==> config.mk <==
export PLATFORM = ihp-sg13g2
export DESIGN_NAME = uart_rx_fifo_writer
export DESIGN_NICKNAME = d
export VERILOG_FILES = /design/src/rtl/uart_rx_fifo_writer.sv
export SDC_FILE = /design/constraint.sdc
export NUM_CORES = 1
export LEC_CHECK = 0
export BUFFER_PORTS_ARGS = -buffer_cell sg13g2_buf_2
export CAP_MARGIN = 40
export CORE_ASPECT_RATIO = 0.8
export CORE_MARGIN = 20
export CORE_UTILIZATION = 42
export DETAILED_ROUTE_END_ITERATION = 7
export GPL_TIMING_DRIVEN = 0
export PLACE_DENSITY = 0.64
export SLEW_MARGIN = 25
export SYNTH_ARGS = -nofsm -noshare
export SYNTH_HDL_FRONTEND = slang
export SYNTH_SLANG_ARGS = --single-unit
==> constraint.sdc <==
create_clock -name wr_clk -period 1.2 [get_ports wr_clk]
set_input_delay 0.24 -clock wr_clk [delete_from_list [all_inputs] [get_ports wr_clk]]
set_output_delay 0.24 -clock wr_clk [all_outputs]
set_load 0.1 [all_outputs]
==> src/rtl/uart_rx_fifo_writer.sv <==
`timescale 1ns/1ps
`default_nettype none
// +--------------------------------------------------------------------------+
// | Module      : uart_rx_fifo_writer                                        |
// | Description : Serial UART receiver (8N1, or 8E1 when PARITY_EN is        |
// |               defined) that feeds the write side of a byte FIFO. It runs |
// |               entirely in the wr_clk domain.                             |
// | Ports       : wr_clk     - write-domain clock, rising edge               |
// |               reset_n    - asynchronous active-low reset                 |
// |               rx_in      - asynchronous serial line, idle high           |
// |               fifo_full  - FIFO full flag, sampled at stop-bit sample    |
// |               wr         - one-cycle FIFO write strobe                   |
// |               data_out   - received byte, held until the next wr         |
// |               busy       - receiver is not in IDLE                       |
// |               frame_err  - one-cycle pulse, stop bit sampled low        |
// |               overrun    - one-cycle pulse, good byte dropped (full)     |
// |               parity_err - one-cycle pulse, parity mismatch             |
// | Macro       : PARITY_EN - adds an even-parity bit after the data bits    |
// | Revision    : 1.0 - initial release                                      |
// +--------------------------------------------------------------------------+
module uart_rx_fifo_writer #(
    parameter int CLKS_PER_BIT = 434,
    parameter int DATA_BITS    = 8
) (
    input  logic                 wr_clk,
    input  logic                 reset_n,
    input  logic                 rx_in,
    input  logic                 fifo_full,
    output logic                 wr,
    output logic [DATA_BITS-1:0] data_out,
    output logic                 busy,
    output logic                 frame_err,
    output logic                 overrun,
    output logic                 parity_err
);

    localparam int c_CW = (CLKS_PER_BIT > 1) ? $clog2(CLKS_PER_BIT) : 1;
    localparam int c_IW = (DATA_BITS > 1) ? $clog2(DATA_BITS) : 1;
    localparam logic [c_CW-1:0] c_HALF_CNT = c_CW'(CLKS_PER_BIT/2 - 1);
    localparam logic [c_CW-1:0] c_FULL_CNT = c_CW'(CLKS_PER_BIT - 1);
    localparam logic [c_IW-1:0] c_LAST_IDX = c_IW'(DATA_BITS - 1);

    typedef enum logic [2:0] {
        S_IDLE   = 3'd0,
        S_START  = 3'd1,
        S_DATA   = 3'd2,
        S_PARITY = 3'd3,
        S_STOP   = 3'd4
    } state_t;

    state_t                 r_state;
    logic                   r_rx_meta;
    logic                   r_rx_s;
    logic [c_CW-1:0]        r_cnt;
    logic [c_IW-1:0]        r_idx;
    logic [DATA_BITS-1:0]   r_shift;
    logic                   r_seen_high;
    logic                   r_busy;
    logic                   r_wr;
    logic [DATA_BITS-1:0]   r_data;
    logic                   r_frame_err;
    logic                   r_overrun;
    logic                   w_parity_ok;

`ifdef PARITY_EN
    logic                   r_par_bit;
    logic                   r_parity_err;

    // Even parity: data bits plus parity bit must XOR to zero.
    assign w_parity_ok = ~(^{r_shift, r_par_bit});
    assign parity_err  = r_parity_err;
`else
    assign w_parity_ok = 1'b1;
    assign parity_err  = 1'b0;
`endif

    assign wr        = r_wr;
    assign data_out  = r_data;
    assign busy      = r_busy;
    assign frame_err = r_frame_err;
    assign overrun   = r_overrun;

    // Two-flop synchroniser; both flops reset to the idle (high) line level.
    always_ff @(posedge wr_clk or negedge reset_n) begin
        if (!reset_n) begin
            r_rx_meta <= 1'b1;
            r_rx_s    <= 1'b1;
        end else begin
            r_rx_meta <= rx_in;
            r_rx_s    <= r_rx_meta;
        end
    end

    always_ff @(posedge wr_clk or negedge reset_n) begin
        if (!reset_n) begin
            r_state     <= S_IDLE;
            r_cnt       <= '0;
            r_idx       <= '0;
            r_shift     <= '0;
            r_seen_high <= 1'b1;
            r_busy      <= 1'b0;
            r_wr        <= 1'b0;
            r_data      <= '0;
            r_frame_err <= 1'b0;
            r_overrun   <= 1'b0;
`ifdef PARITY_EN
            r_par_bit    <= 1'b0;
            r_parity_err <= 1'b0;
`endif
        end else begin
            // Strobes and error flags are single-cycle pulses.
            r_wr        <= 1'b0;
            r_frame_err <= 1'b0;
            r_overrun   <= 1'b0;
`ifdef PARITY_EN
            r_parity_err <= 1'b0;
`endif
            case (r_state)
                S_IDLE: begin
                    r_cnt <= '0;
                    r_idx <= '0;
                    // After a framing error (possibly a break) the line must
                    // be seen high before a new falling edge is accepted.
                    if (r_rx_s) begin
                        r_seen_high <= 1'b1;
                    end else if (r_seen_high) begin
                        r_state <= S_START;
                        r_busy  <= 1'b1;
                    end
                end

                S_START: begin
                    if (r_cnt == c_HALF_CNT) begin
                        r_cnt <= '0;
                        r_idx <= '0;
                        if (r_rx_s) begin
                            // Line back high at mid start bit: glitch, ignore.
                            r_state <= S_IDLE;
                            r_busy  <= 1'b0;
                        end else begin
                            r_state <= S_DATA;
                        end
                    end else begin
                        r_cnt <= r_cnt + 1'b1;
                    end
                end

                S_DATA: begin
                    if (r_cnt == c_FULL_CNT) begin
                        r_cnt   <= '0;
                        r_shift <= {r_rx_s, r_shift[DATA_BITS-1:1]};
                        if (r_idx == c_LAST_IDX) begin
                            r_idx <= '0;
`ifdef PARITY_EN
                            r_state <= S_PARITY;
`else
                            r_state <= S_STOP;
`endif
                        end else begin
                            r_idx <= r_idx + 1'b1;
                        end
                    end else begin
                        r_cnt <= r_cnt + 1'b1;
                    end
                end

`ifdef PARITY_EN
                S_PARITY: begin
                    if (r_cnt == c_FULL_CNT) begin
                        r_cnt     <= '0;
                        r_par_bit <= r_rx_s;
                        r_state   <= S_STOP;
                    end else begin
                        r_cnt <= r_cnt + 1'b1;
                    end
                end
`endif

                S_STOP: begin
                    if (r_cnt == c_FULL_CNT) begin
                        // Return to IDLE at mid stop bit so a start bit that
                        // immediately follows is not missed.
                        r_cnt   <= '0;
                        r_state <= S_IDLE;
                        r_busy  <= 1'b0;
                        if (!r_rx_s) begin
                            r_frame_err <= 1'b1;
                            r_seen_high <= 1'b0;
                        end else if (!w_parity_ok) begin
`ifdef PARITY_EN
                            r_parity_err <= 1'b1;
`endif
                        end else if (fifo_full) begin
                            r_overrun <= 1'b1;
                        end else begin
                            r_wr   <= 1'b1;
                            r_data <= r_shift;
                        end
                    end else begin
                        r_cnt <= r_cnt + 1'b1;
                    end
                end

                default: begin
                    r_state <= S_IDLE;
                    r_busy  <= 1'b0;
                    r_cnt   <= '0;
                end
            endcase
        end
    end

endmodule
`default_nettype wire

==> ihp-sg13g2_excerpts/config.mk <==
# Excerpt of ihp-sg13g2/config.mk
# The design's config.mk overrides what is set with ?=.
export DONT_USE_CELLS += \
sg13g2_lgcp_1 \
sg13g2_sighold \
sg13g2_slgcp_1 \
sg13g2_dfrbp_2
export IO_PLACER_V ?= Metal2
export IO_PLACER_H ?= Metal3
export CORE_MARGIN ?= 17.5
export PLACE_DENSITY ?= 0.65
export MIN_ROUTING_LAYER    ?= Metal2
export MAX_ROUTING_LAYER    ?= Metal5
==> ihp-sg13g2_excerpts/tech.lef <==
# Excerpt of ihp-sg13g2/lef/sg13g2_tech.lef
LAYER Metal1
  TYPE ROUTING ;
  DIRECTION HORIZONTAL ;
  PITCH 0.42 ;
  WIDTH 0.16 ;
END Metal1
LAYER Metal2
  TYPE ROUTING ;
  DIRECTION VERTICAL ;
  PITCH 0.48 ;
  WIDTH 0.20 ;
END Metal2
LAYER Metal3
  TYPE ROUTING ;
  DIRECTION HORIZONTAL ;
  PITCH 0.42 ;
  WIDTH 0.20 ;
END Metal3
LAYER Metal4
  TYPE ROUTING ;
  DIRECTION VERTICAL ;
  PITCH 0.48 ;
  WIDTH 0.20 ;
END Metal4
LAYER Metal5
  TYPE ROUTING ;
  DIRECTION HORIZONTAL ;
  PITCH 0.42 ;
  WIDTH 0.20 ;
END Metal5
# Excerpt of ihp-sg13g2/lef/sg13g2_stdcell.lef
SITE CoreSite
  CLASS CORE ;
  SIZE 0.48 BY 3.78 ;
END CoreSite
==> ihp-sg13g2_excerpts/setRC.tcl <==
# Excerpt of ihp-sg13g2/setRC.tcl
# Resistance in kohm and capacitance in pF, per um of wire. Final timing uses extracted values instead.
set_layer_rc -layer Metal2 -resistance 2.53519E-03 -capacitance 1.69121E-04
set_layer_rc -layer Metal3 -resistance 1.54329E-03 -capacitance 1.82832E-04
set_layer_rc -layer Metal4 -resistance 6.31424E-04 -capacitance 1.66454E-04
set_layer_rc -layer Metal5 -resistance 6.84051E-04 -capacitance 8.57431E-05
set_wire_rc -signal -resistance 2.07259E-03 -capacitance 1.73072E-04
set_wire_rc -clock -resistance 2.48603E-03 -capacitance 1.44812E-04
==> ihp-sg13g2_excerpts/cells.lib <==
/* Parts of the Liberty data used for synthesis and timing (excerpt, values as in the source). It
   holds, for a selection of cell families, the type with the most instances after synthesis of run
   1. Some cells of the worst setup path after layout of run 1 are included. Some of that path's
   arcs have their delay table, with only the index points near the path's slews and loads. Of an
   arc's conditions, only those that set its delay on the path are kept. The other tables are
   samples, cut to their first index points. Other cells, attributes and tables are omitted. */
/* ihp-sg13g2/lib/sg13g2_stdcell_typ_1p20V_25C.lib */
library (sg13g2_stdcell_typ_1p20V_25C) {
  delay_model : table_lookup;
  capacitive_load_unit (1,pf);
  leakage_power_unit : "1pW";
  time_unit : "1ns";
  voltage_unit : "1V";
  nom_temperature : 25;
  nom_voltage : 1.2;
  operating_conditions (sg13g2_stdcell_typ_1p20V_25C) {
    process : 1;
    temperature : 25;
    voltage : 1.2;
  }
  lu_table_template (TIMING_DELAY_7x7ds1) {
    variable_1 : input_net_transition;
    variable_2 : total_output_net_capacitance;
  }
  power_lut_template (passive_POWER_7x1ds1) {
    variable_1 : input_transition_time;
  }
  cell (sg13g2_buf_8) {
    area : 23.5872;
    pin (X) {
      direction : "output";
      function : "A";
      max_capacitance : 2.4;
      timing () {
        related_pin : "A";
        timing_sense : positive_unate;
        timing_type : combinational;
        cell_rise (TIMING_DELAY_7x7ds1) {
          index_1 ("0.174, 0.3294");
          index_2 ("0.001, 0.1872, 0.312");
          values ( \
            "0.118276, 0.194256, 0.23788", \
            "0.153844, 0.234287, 0.277558" \
          );
        }
      }
    }
    pin (A) {
      direction : "input";
      capacitance : 0.00856578;
    }
  }
  cell (sg13g2_dfrbpq_1) {
    area : 48.9888;
    cell_leakage_power : 510.516;
    pin (Q) {
      direction : "output";
      function : "IQ";
      max_capacitance : 0.3;
    }
    pin (CLK) {
      direction : "input";
      capacitance : 0.00276968;
      internal_power () {
        rise_power (passive_POWER_7x1ds1) {
          index_1 ("0.0186, 0.0966");
          values ( \
            "0.0110468, 0.0106605" \
          );
        }
      }
    }
    pin (D) {
      direction : "input";
      capacitance : 0.00141962;
    }
    pin (RESET_B) {
      direction : "input";
      capacitance : 0.00508666;
    }
    ff (IQ,IQN) {
      clear : "RESET_B'";
      clocked_on : "CLK";
      next_state : "D";
    }
  }
  cell (sg13g2_dfrbpq_2) {
    area : 50.8032;
    pin (Q) {
      direction : "output";
      function : "IQ";
      max_capacitance : 0.6;
      timing () {
        related_pin : "CLK";
        timing_sense : non_unate;
        timing_type : rising_edge;
        cell_rise (TIMING_DELAY_7x7ds1) {
          index_1 ("0.0186, 0.0966");
          index_2 ("0.001, 0.0468, 0.078");
          values ( \
            "0.167479, 0.239245, 0.282804", \
            "0.205028, 0.276785, 0.320311" \
          );
        }
      }
    }
    pin (CLK) {
      direction : "input";
      capacitance : 0.00277906;
    }
    pin (D) {
      direction : "input";
      capacitance : 0.00142328;
    }
    pin (RESET_B) {
      direction : "input";
      capacitance : 0.00513072;
    }
    ff (IQ,IQN) {
      clear : "RESET_B'";
      clocked_on : "CLK";
      next_state : "D";
    }
  }
  cell (sg13g2_mux2_1) {
    area : 18.144;
    cell_leakage_power : 246.339;
    pin (X) {
      direction : "output";
      function : "(!S*A0)+(S*A1)";
      max_capacitance : 0.3;
      timing () {
        related_pin : "S";
        timing_sense : negative_unate;
        timing_type : combinational;
        when : "(A0 * !A1)";
        cell_fall (TIMING_DELAY_7x7ds1) {
          index_1 ("0.0186, 0.0966, 0.174");
          index_2 ("0.001, 0.0234");
          values ( \
            "0.138607, 0.204684", \
            "0.171992, 0.237997", \
            "0.193266, 0.259153" \
          );
        }
      }
    }
    pin (A0) {
      direction : "input";
      capacitance : 0.00278055;
    }
    pin (A1) {
      direction : "input";
      capacitance : 0.00288461;
    }
    pin (S) {
      direction : "input";
      capacitance : 0.00505031;
    }
  }
  cell (sg13g2_nand4_1) {
    area : 10.8864;
    pin (Y) {
      direction : "output";
      function : "!(A*B*C*D)";
      max_capacitance : 0.3;
      timing () {
        related_pin : "D";
        timing_sense : negative_unate;
        timing_type : combinational;
        cell_fall (TIMING_DELAY_7x7ds1) {
          index_1 ("0.0186, 0.0966");
          index_2 ("0.001, 0.0234");
          values ( \
            "0.0829563, 0.26089", \
            "0.108794, 0.289985" \
          );
        }
      }
    }
    pin (A) {
      direction : "input";
      capacitance : 0.00287103;
    }
    pin (B) {
      direction : "input";
      capacitance : 0.00301034;
    }
    pin (C) {
      direction : "input";
      capacitance : 0.00302907;
    }
    pin (D) {
      direction : "input";
      capacitance : 0.00299934;
    }
  }
  cell (sg13g2_nor2_1) {
    area : 7.2576;
    cell_leakage_power : 82.9235;
    pin (Y) {
      direction : "output";
      function : "!(A+B)";
      max_capacitance : 0.3;
    }
    pin (A) {
      direction : "input";
      capacitance : 0.00304068;
    }
    pin (B) {
      direction : "input";
      capacitance : 0.00291906;
    }
  }
  cell (sg13g2_or2_1) {
    area : 9.072;
    pin (X) {
      direction : "output";
      function : "(A+B)";
      max_capacitance : 0.3;
      timing () {
        related_pin : "B";
        timing_sense : positive_unate;
        timing_type : combinational;
        cell_fall (TIMING_DELAY_7x7ds1) {
          index_1 ("0.0186, 0.0966, 0.174");
          index_2 ("0.001, 0.0234");
          values ( \
            "0.0860163, 0.150795", \
            "0.117977, 0.183621", \
            "0.140645, 0.207804" \
          );
        }
      }
    }
    pin (A) {
      direction : "input";
      capacitance : 0.00246875;
    }
    pin (B) {
      direction : "input";
      capacitance : 0.00229712;
    }
  }
}
# Cells and area after synthesis of run 1, for the excerpt's cell types
synth_cell_usage:
  columns: ["cell", "count", "area_um2"]
  rows:
  - ["dfrbpq_1", 38, 1861.6]
  - ["nor2_1", 16, 116.1]
  - ["mux2_1", 15, 272.2]
  - ["nand4_1", 4, 43.5]
  - ["or2_1", 3, 27.2]
  - ["buf_8", 1, 23.6]
  - ["other types (24)", 84, 841.8]
  - ["total", 161, 3186.0]

# Cell delays on the worst setup path of the routed design of run 1
# Extracted parasitics: loads include the wires, and delays are computed at the effective capacitance, not at the whole load.
layout_path_start:
  path_type: "flip-flop to flip-flop"
  launch_clock_arrival_ns: 0.2241
layout_path_arcs:
  columns: ["cell", "pins", "edges", "input_wire_delay_ns", "input_slew_ns", "fanout", "load_cap_pF", "cell_delay_ns", "t_out_ns"]
  rows:
  - ["dfrbpq_2", "CLK to Q", "rise to rise", 0.0000, 0.0447, 2, 0.0128, 0.1984, 0.4225]
  - ["nand4_1", "D to Y", "rise to fall", 0.0002, 0.0396, 2, 0.0091, 0.1547, 0.5774]
  - ["or2_1", "B to X", "fall to fall", 0.0001, 0.1322, 2, 0.0060, 0.1433, 0.7208]
  - ["or3_2", "C to X", "fall to fall", 0.0000, 0.0380, 2, 0.0145, 0.1813, 0.9021]
  - ["nor4_2", "C to Y", "fall to rise", 0.0003, 0.0570, 2, 0.0137, 0.1796, 1.0820]
  - ["buf_8", "A to X", "rise to rise", 0.0002, 0.1804, 8, 0.0583, 0.1428, 1.2250]
  - ["mux2_1", "S to X", "rise to fall", 0.0007, 0.0468, 1, 0.0053, 0.1634, 1.3891]
layout_path_end:
  t_arrival_ns: 1.3891
  required_ns: 1.3072
  setup_slack_ns: -0.0820

==> flow_metrics.tcl, run 1 <==
set metrics [dict create \
    ys.warnings.count 1 \
    tapCellCount 0 \
    p_total_mw 2.74 \
    wl_metal3_mm 2.31 \
    numCtsBuffers 9 \
    drc 0 \
    detail_route.wl_per_cell_um 26.3 \
    p_leak_nw 222 \
    critPathMaxFanout 8 \
    clkLatencyLatePin_ps 220 \
    cts_tree "done" \
    post_dp_cell_area_mm2 0.00341 \
    drive_above_1_share_pct 25.4 \
    port_buffers 15 \
    die-area_mm2 0.0162 \
    multi_input_area_mm2 0.00126 \
    crit_path_end_kind "register" \
    drt-total-wl_mm 5.60 \
    first_pass_iters 4 \
    drv_cap 0 \
    num_vias 1329 \
    avgViaCountPerCell 6.24 \
    switchingPower_uw 493 \
    ys_types 30 \
    criticalPathCategory "register to register" \
    drv_fanout 0 \
    p_seq_share_pct 68.6 \
    stdcell_area_mm2 0.00380 \
    finalHoldViolations 0 \
    diodes 0 \
    cts.path.max_buffers 2 \
    fin_skew_ps 7.49 \
    clock-sinks 38 \
    drt-initial-drc-count 107 \
    postSynthCellCount 161 \
    pin_count 17 \
    core_area_mm2 0.00696 \
    metal2_length_mm 3.10 \
    synth-seq-cells 38 \
    timing.fmax_mhz 780 \
    grt_antenna_before_repair 0 \
    cp.arrival_ps 1390 \
    min_period_ps 1280 \
    clockPowerShare_pct 22.4 \
    violations "setup timing" \
    power_density_mw_per_mm2 721 \
    cpPeakStageDelay_ps 200 \
    syn_to_final_growth_pct 19.1 \
    required_ps 1310 \
    grt_setup_unrepaired "true" \
    cts.clk_slew.worst_paths_ps 40 \
    syn_nets 165 \
    sw_frac_of_total_pct 18.0 \
    power.internal_mw 2.24 \
    slowest_stage "dfrbpq_2" \
    rows 19 \
    irDropWorstVdd_v 0.00446 \
    antenna_left 0 \
    dp_hpwl_mm 3.81 \
    seqCellArea_mm2 0.00187 \
    cts_hold_buffers 0 \
    num-nets-final 213 \
    seq_area_frac_synth_pct 58.4 \
    hp-class "input pin to register" \
    final_cell_mix "dfrbpq_1 (32), buf_1 (24), buf_2 (16)" \
    die_x_um 137 \
    grt_pass1_vias 1369 \
    finalSetupViolations 19 \
    yosys_most_used_dff "dfrbpq_1" \
    grt_max_degree 9 \
    grtUsageTotal_pct 4.87 \
    cts_max_level 3 \
    initial_core_util_pct 45.8 \
    syn_area_mm2 0.00319 \
    wl_metal4_um 181 \
    fin_ws_ps -82.0 \
    drv_slew 0 \
    synth.avg_cell_area_um2 19.8 \
    startpoint_type "register" \
    nFillCells 370 \
    tightest_slew_ps 236 \
    globalplace.congestion 0.493 \
    relSlewSlack_pct 90.6 \
    layout_commonest_cell "dfrbpq_1" \
    fin_crit_sh_pct 107 \
    pwr-share-comb_pct 8.9 \
    grt_overflow_total 0 \
    status "complete, but fails checks" \
    path_cells "nand4_1 -> or2_1 -> or3_2 -> nor4_2 -> buf_8 -> mux2_1" \
    cts_root_buf "buf_4" \
    die_h_um 118 \
    grt_pass1_wl_mm 8.77 \
]
[layout make-up]
type / count / share of cell area (%)
tie cells: 1 / 0.191
repair buffers: 38 / 10.5
clock inverters: 2 / 0.287
flip-flops and latches: 38 / 49.3
clock buffers: 13 / 4.21
plain buffers: 4 / 1.20
inverters: 8 / 1.15
multi-input cells: 109 / 33.1
[synthesized netlist by cell type (all sizes together), types with 5 or more instances]
library cell	instances	area share, %
a21oi	7	2.0
nand2	10	2.4
buf	5	1.9
nor2	16	3.6
nor2b	5	1.4
mux2	15	8.5
dfrbpq	38	58
o21ai	14	4.0
inv	8	1.4
[state kept, by name, summed over array words and instances (netlist names), 3 cells and up]
name,cells
data_out,8
r_shift,8
r_idx,3
r_cnt,9
r_state,3
[path summary, 6_finish.rpt]
path | start | end | slack, ps | depth (start not counted)
setup / recovery | r_cnt[4] | data_out[2] | -80 | 6
setup reg to reg | r_cnt[4] | data_out[2] | -80 | 6
hold reg to reg | r_rx_meta | r_rx_s | 200 | 0
max in group asynchronous | reset_n | r_shift[4] | 90 | 5
hold / removal | rx_in | r_rx_meta | 120 | 2
min in group asynchronous | reset_n | r_shift[0] | 320 | 2
[what timing repair did]
| action | in CTS | in global routing |
|---|---|---|
| endpoints found under the hold margin | 0 | 0 |
| setup buffers | 10 | 2 |
| endpoints found under the setup margin | 21 | 30 |
| pin swaps | 5 | 8 |
| resized for setup | 20 | 10 |
| gates cloned | 0 | 0 |
[metal layers]
layer   up-vias  part of all wire, %  track usage (%)
Metal5        -                    0                0
Metal4        0                  3.2                0
Metal3       27                   41             7.31
Metal2      609                   55             12.9
Metal1      693                    -                -
[kinds of logic after synthesis]
family | synth area share, %
AOI/OAI and AO/OA | 7.91
buffers and inverters | 3.25
DFF | 58.4
other | 0.228
muxes | 8.54
xor gates and xnor gates | 3.64
and+or+nand+nor | 18.0
[worst max-delay path: cells and delay by family (launching register included)]
family,cells,cell delay [ps]
flip-flops,1,200
AND/OR/NAND/NOR,4,650
multiplexers,1,160
buffers and inverters,1,140
[metrics by stage]
step	setup TNS [ps]	hold WS, ps	setup slack, ps	cells	utilization [%]
floorplan	0	184	3.40	161	-
global placement	-923	185	-89.6	176	47.8
detailed placement	-5070	188	-342	187	48.9
CTS	-865	111	-91.9	211	53.8
global route	-2930	95.8	-158	213	54.5
finish	-855	124	-82.0	213	54.5
[power groups by stage]
| stage | sequential [mW] | combinational, mW | clock, mW |
|---|---|---|---|
| after floorplan | 1.91 | 0.130 | 0 |
| after global placement | 1.91 | 0.181 | 0 |
| after detailed placement | 1.91 | 0.193 | 0 |
| after CTS | 1.88 | 0.222 | 0.628 |
| after global routing | 1.88 | 0.268 | 0.678 |
| final | 1.88 | 0.245 | 0.614 |
Power figures use the tool's default switching activity.
==> run 2: changes to the inputs <==
Settings changed: BUFFER_PORTS_ARGS -buffer_cell sg13g2_buf_2 to default, DONT_BUFFER_PORTS from default to 1, PLACE_DENSITY 0.64 to 0.61.
==> flow_metrics.tcl, run 2 (same netlist as run 1, synthesis figures left out) <==
set metrics [dict create \
    status "complete, but fails checks" \
    violations "setup timing" \
    core_area_mm2 0.00696 \
    largest_reg_flops 9 \
    p_total_mw 2.70 \
    timing.fmax_mhz 779 \
    clkLatencyLatePin_ps 230 \
    drive_above_1_share_pct 17.1 \
    path_buf_inv 1 \
    drt-initial-drc-count 53 \
    slowest_stage "dfrbpq_2" \
    regMostFlops "r_cnt" \
    drt-total-wl_mm 5.08 \
    nFillCells 376 \
    port_buffers 0 \
    rows 19 \
    cts_tree "done" \
    p_leak_nw 231 \
    clockPowerShare_pct 22.7 \
    numCtsBuffers 9 \
    grtUsageTotal_pct 4.50 \
    grt_pass1_vias 1296 \
    fin_cells 193 \
    diodes 0 \
    irDropWorstVdd_v 0.0100 \
    cts_root_buf "buf_4" \
    fin_crit_sh_pct 107 \
    drc 0 \
    finalSetupViolations 20 \
    final_cell_mix "dfrbpq_1 (32), buf_1 (20), nor2_1 (15), mux2_1 (15), o21ai_1 (14)" \
    avgViaCountPerCell 6.44 \
    min_period_ps 1280 \
    fin_ws_ps -83.2 \
    grt_pass1_wl_mm 8.05 \
    grt_setup_unrepaired "true" \
    globalplace.congestion 0.488 \
    fin_skew_ps 9.83 \
    grt_antenna_before_repair 0 \
    tightest_slew_ps 468 \
    drv_slew 0 \
    grt_overflow_total 0 \
    place_inst 166 \
    die-area_mm2 0.0162 \
    switchingPower_uw 462 \
    cp_top_family "simple AND/OR/NAND/NOR gates" \
    fin_util_pct 51.7 \
    detail_route.wl_per_cell_um 26.3 \
    die_x_um 137 \
    cp.arrival_ps 1380 \
    antenna_left 0 \
    num-nets-final 193 \
    drv_cap 0 \
    critPathMaxFanout 8 \
    die_h_um 118 \
    required_ps 1300 \
    initial_core_util_pct 45.8 \
    clock-sinks 38 \
    first_pass_iters 4 \
    tapCellCount 0 \
    cts_hold_buffers 0 \
    path_cells "nand4_1 -> or2_1 -> or3_2 -> nor4_2 -> buf_8 -> mux2_1" \
    sw_frac_of_total_pct 17.1 \
    grt_max_degree 39 \
    power.internal_mw 2.23 \
    hp-class "input pin to register" \
    num_vias 1243 \
    drv_fanout 0 \
    crit_path_end_kind "register" \
    cts.clk_slew.worst_paths_ps 50 \
    stdcell_area_mm2 0.00360 \
    syn_to_final_growth_pct 13.0 \
    criticalPathCategory "register to register" \
    pin_count 17 \
    cts_max_level 3 \
    post_dp_cell_area_mm2 0.00323 \
    startpoint_type "register" \
    relSlewSlack_pct 81.3 \
    finalHoldViolations 0 \
    dp_hpwl_mm 3.38 \
    cts.path.max_buffers 2 \
    pwr-share-comb_pct 7.1 \
    layout_commonest_cell "dfrbpq_1" \
    p_seq_share_pct 70.3 \
    power_density_mw_per_mm2 749 \
    cpPeakStageDelay_ps 200 \
]
[run 2: per-layer routing]
metal | wire length (um) | vias to the layer above | global-route usage [%]
Metal5 | 3 | - | 0
Metal3 | 2340 | 27 | 7.95
Metal2 | 2530 | 561 | 10.1
Metal1 | - | 653 | -
Metal4 | 212 | 2 | 0.175
[run 2: metrics by stage]
stage / hold slack [ps] / TNS [ps] / worst slack [ps]
floorplan: 184 / 0 / 3.40
global placement: 184 / -831 / -92.1
detailed placement: 184 / -3900 / -355
CTS: 46.8 / -1280 / -95.2
global route: 30.2 / -3330 / -178
finish: 57.1 / -1050 / -83.2
[run 2: power groups by stage]
stage / clock, mW / sequential [mW] / combinational [mW]
floorplan: 0 / 1.91 / 0.130
global placement: 0 / 1.92 / 0.147
detailed placement: 0 / 1.92 / 0.150
CTS: 0.626 / 1.89 / 0.176
global route: 0.680 / 1.90 / 0.215
finish: 0.611 / 1.89 / 0.190
[run 2: worst paths after layout]
| check | cells after the start | slack, ps | from | endpoint |
|---|---|---|---|---|
| min in group asynchronous | 0 | 110 | reset_n | data_out[6] |
| max in group asynchronous | 0 | 1050 | reset_n | r_shift[0] |
| min reg2reg | 0 | 200 | r_rx_meta | r_rx_s |
| min | 1 | 60 | rx_in | r_rx_meta |
| max reg2reg | 6 | -80 | r_cnt[5] | data_out[1] |
| max | 6 | -80 | r_cnt[5] | data_out[1] |
[run 2: layout make-up]
| type | count | area, um^2 | area share, % |
|---|---|---|---|
| Sequential cell | 38 | 1870 | 52.0 |
| Clock buffer | 13 | 160 | 4.44 |
| Tie cell | 1 | 7.26 | 0.202 |
| Clock inverter | 2 | 10.9 | 0.302 |
| Timing Repair Buffer | 18 | 225 | 6.25 |
| Inverter | 8 | 43.5 | 1.21 |
| Multi-Input combinational cell | 109 | 1240 | 34.3 |
| Buffer | 4 | 45.4 | 1.26 |
[run 2: what timing repair did]
action                     in CTS  in global routing
setup buffers                  10                  6
pin swaps                       4                  9
setup endpoints to repair      15                 31
gates resized for setup        10                 13
==> run 3: changes to the inputs <==
Settings changed: CORE_UTILIZATION 42 to 55, PLACE_DENSITY 0.61 to 0.77.
==> flow_metrics.tcl, run 3 (same netlist as run 1, synthesis figures left out) <==
set metrics [dict create \
    hp-class "input pin to register" \
    p_total_mw 2.69 \
    grt_antenna_before_repair 0 \
    drv_slew 0 \
    dp_hpwl_mm 3.18 \
    p_leak_nw 140 \
    cts.path.max_buffers 2 \
    pre_cts_ws_ps -347 \
    p_seq_share_pct 70.5 \
    drt-initial-drc-count 89 \
    port_buffers 0 \
    layout_commonest_cell "dfrbpq_1" \
    fin_ws_ps -68.6 \
    initial_core_util_pct 58.7 \
    status "complete, but fails checks" \
    num_vias 1263 \
    fin_skew_ps 6.41 \
    required_ps 1300 \
    criticalPathCategory "register to register" \
    fin_crit_sh_pct 106 \
    num-nets-final 191 \
    drv_cap 0 \
    power.internal_mw 2.24 \
    rows 17 \
    cts_max_level 3 \
    sw_frac_of_total_pct 16.8 \
    grt_max_degree 39 \
    finalHoldViolations 0 \
    tightest_slew_ps 470 \
    power_density_mw_per_mm2 749 \
    clkLatencyLatePin_ps 220 \
    drive_above_1_share_pct 19.4 \
    regMostFlops "r_cnt" \
    grt_pass1_vias 1242 \
    globalplace.congestion 0.485 \
    avgViaCountPerCell 6.61 \
    pin_count 17 \
    first_pass_iters 4 \
    relSlewSlack_pct 81.2 \
    startpoint_type "register" \
    pwr-share-comb_pct 7.4 \
    critPathMaxFanout 8 \
    grt_setup_unrepaired "true" \
    die-area_mm2 0.0135 \
    grt_overflow_total 0 \
    timing.fmax_mhz 788 \
    violations "setup timing" \
    clock-sinks 38 \
    largest_reg_flops 9 \
    min_period_ps 1270 \
    cts_tree "done" \
    numCtsBuffers 9 \
    cts_root_buf "buf_4" \
    drc 0 \
    finalSetupViolations 10 \
    antenna_left 0 \
    clockPowerShare_pct 22.0 \
    cp.arrival_ps 1370 \
    cts.clk_slew.worst_paths_ps 40 \
    drt-total-wl_mm 4.88 \
    grtUsageTotal_pct 4.84 \
    drv_fanout 0 \
    syn_to_final_growth_pct 12.7 \
    switchingPower_uw 453 \
    detail_route.wl_per_cell_um 25.5 \
    irDropWorstVdd_v 0.00832 \
    diodes 0 \
    tapCellCount 0 \
    grt_pass1_wl_mm 7.35 \
    core_area_mm2 0.00543 \
    die_x_um 125 \
    die_h_um 108 \
    final_cell_mix "dfrbpq_1 (32), buf_1 (17), mux2_1 (15)" \
    crit_path_end_kind "register" \
]
[run 3: cell count changes in the layout (fill, tap and decap cells not counted)]
cell / previous run / this run
nand2_2: 4 / 3
nor2_2: 1 / 3
buf_2: 0 / 2
and4_1: 2 / 1
nand2_1: 6 / 7
and4_2: 0 / 1
nor2_1: 15 / 13
buf_1: 20 / 17
nor2b_2: 0 / 1
nor2b_1: 5 / 4
buf_4: 10 / 9
[run 3: power by group through the flow]
stage,Clock (mW),Sequential (mW),Combinational (mW)
after floorplan,0,1.91,0.130
after global placement,0,1.92,0.144
after detailed placement,0,1.93,0.150
after CTS,0.609,1.89,0.179
final,0.592,1.90,0.200
after global routing,0.652,1.90,0.226
[run 3: final cells by class]
cell class | instances | area, um^2
timing repair buffer | 16 | 207
fill | 243 | 1840
tie | 1 | 7.26
buffer | 4 | 45.4
multi-input combinational | 109 | 1240
clock buffer | 13 | 160
clock inverter | 2 | 10.9
inverter | 8 | 43.5
sequential | 38 | 1870
[run 3: timing repair]
item                                    4_1_cts  5_1_grt
gates cloned                                  0        0
gates resized for setup                      10       16
hold buffers                                  0        0
setup buffers                                 8        3
pin swaps                                     4       12
endpoints found under the hold margin         0        0
endpoints found under the setup margin       15       27
[run 3: final timing paths]
kind / to / slack, ps / from / cells after the start
worst max-delay path: data_out[4] / -70 / r_cnt[4] / 6
worst min-delay path: r_rx_meta / 70 / rx_in / 1
worst max register to register: data_out[4] / -70 / r_cnt[4] / 6
worst min register to register: r_rx_s / 200 / r_rx_meta / 0
max in group asynchronous: data_out[1] / 1050 / reset_n / 0
min in group asynchronous: data_out[3] / 120 / reset_n / 0
[run 3: through the flow]
stage / utilization, % / hold slack (ps) / TNS (ps) / std cells / instance area, um^2
4_1_cts: 63.8 / 59.5 / -950 / 188 / 3460
3_3_place_gp: 58.8 / 184 / -569 / 161 / 3190
5_1_grt: 66.1 / 45.8 / -2100 / 191 / 3590
3_5_place_dp: 59.4 / 191 / -3780 / 166 / 3230
2_1_floorplan: - / 184 / 0 / 161 / 3190
6_report: 66.1 / 66.4 / -544 / 191 / 3590
[run 3: critical path, stage by stage, from the launching register on]
cell and delay (ps):
dfrbpq_2 200, nand4_1 140, or2_1 140, or3_2 180, nor4_2 180, buf_8 140, mux2_1 160
[run 3: layer usage]
layer	wire length, um	part of all wire (%)	vias to the layer above	GRT usage [%]
Metal4	142	2.9	2	0
Metal3	2350	48	42	9.20
Metal5	9	0.18	-	0
Metal2	2380	49	568	10.2
Metal1	-	-	651	-
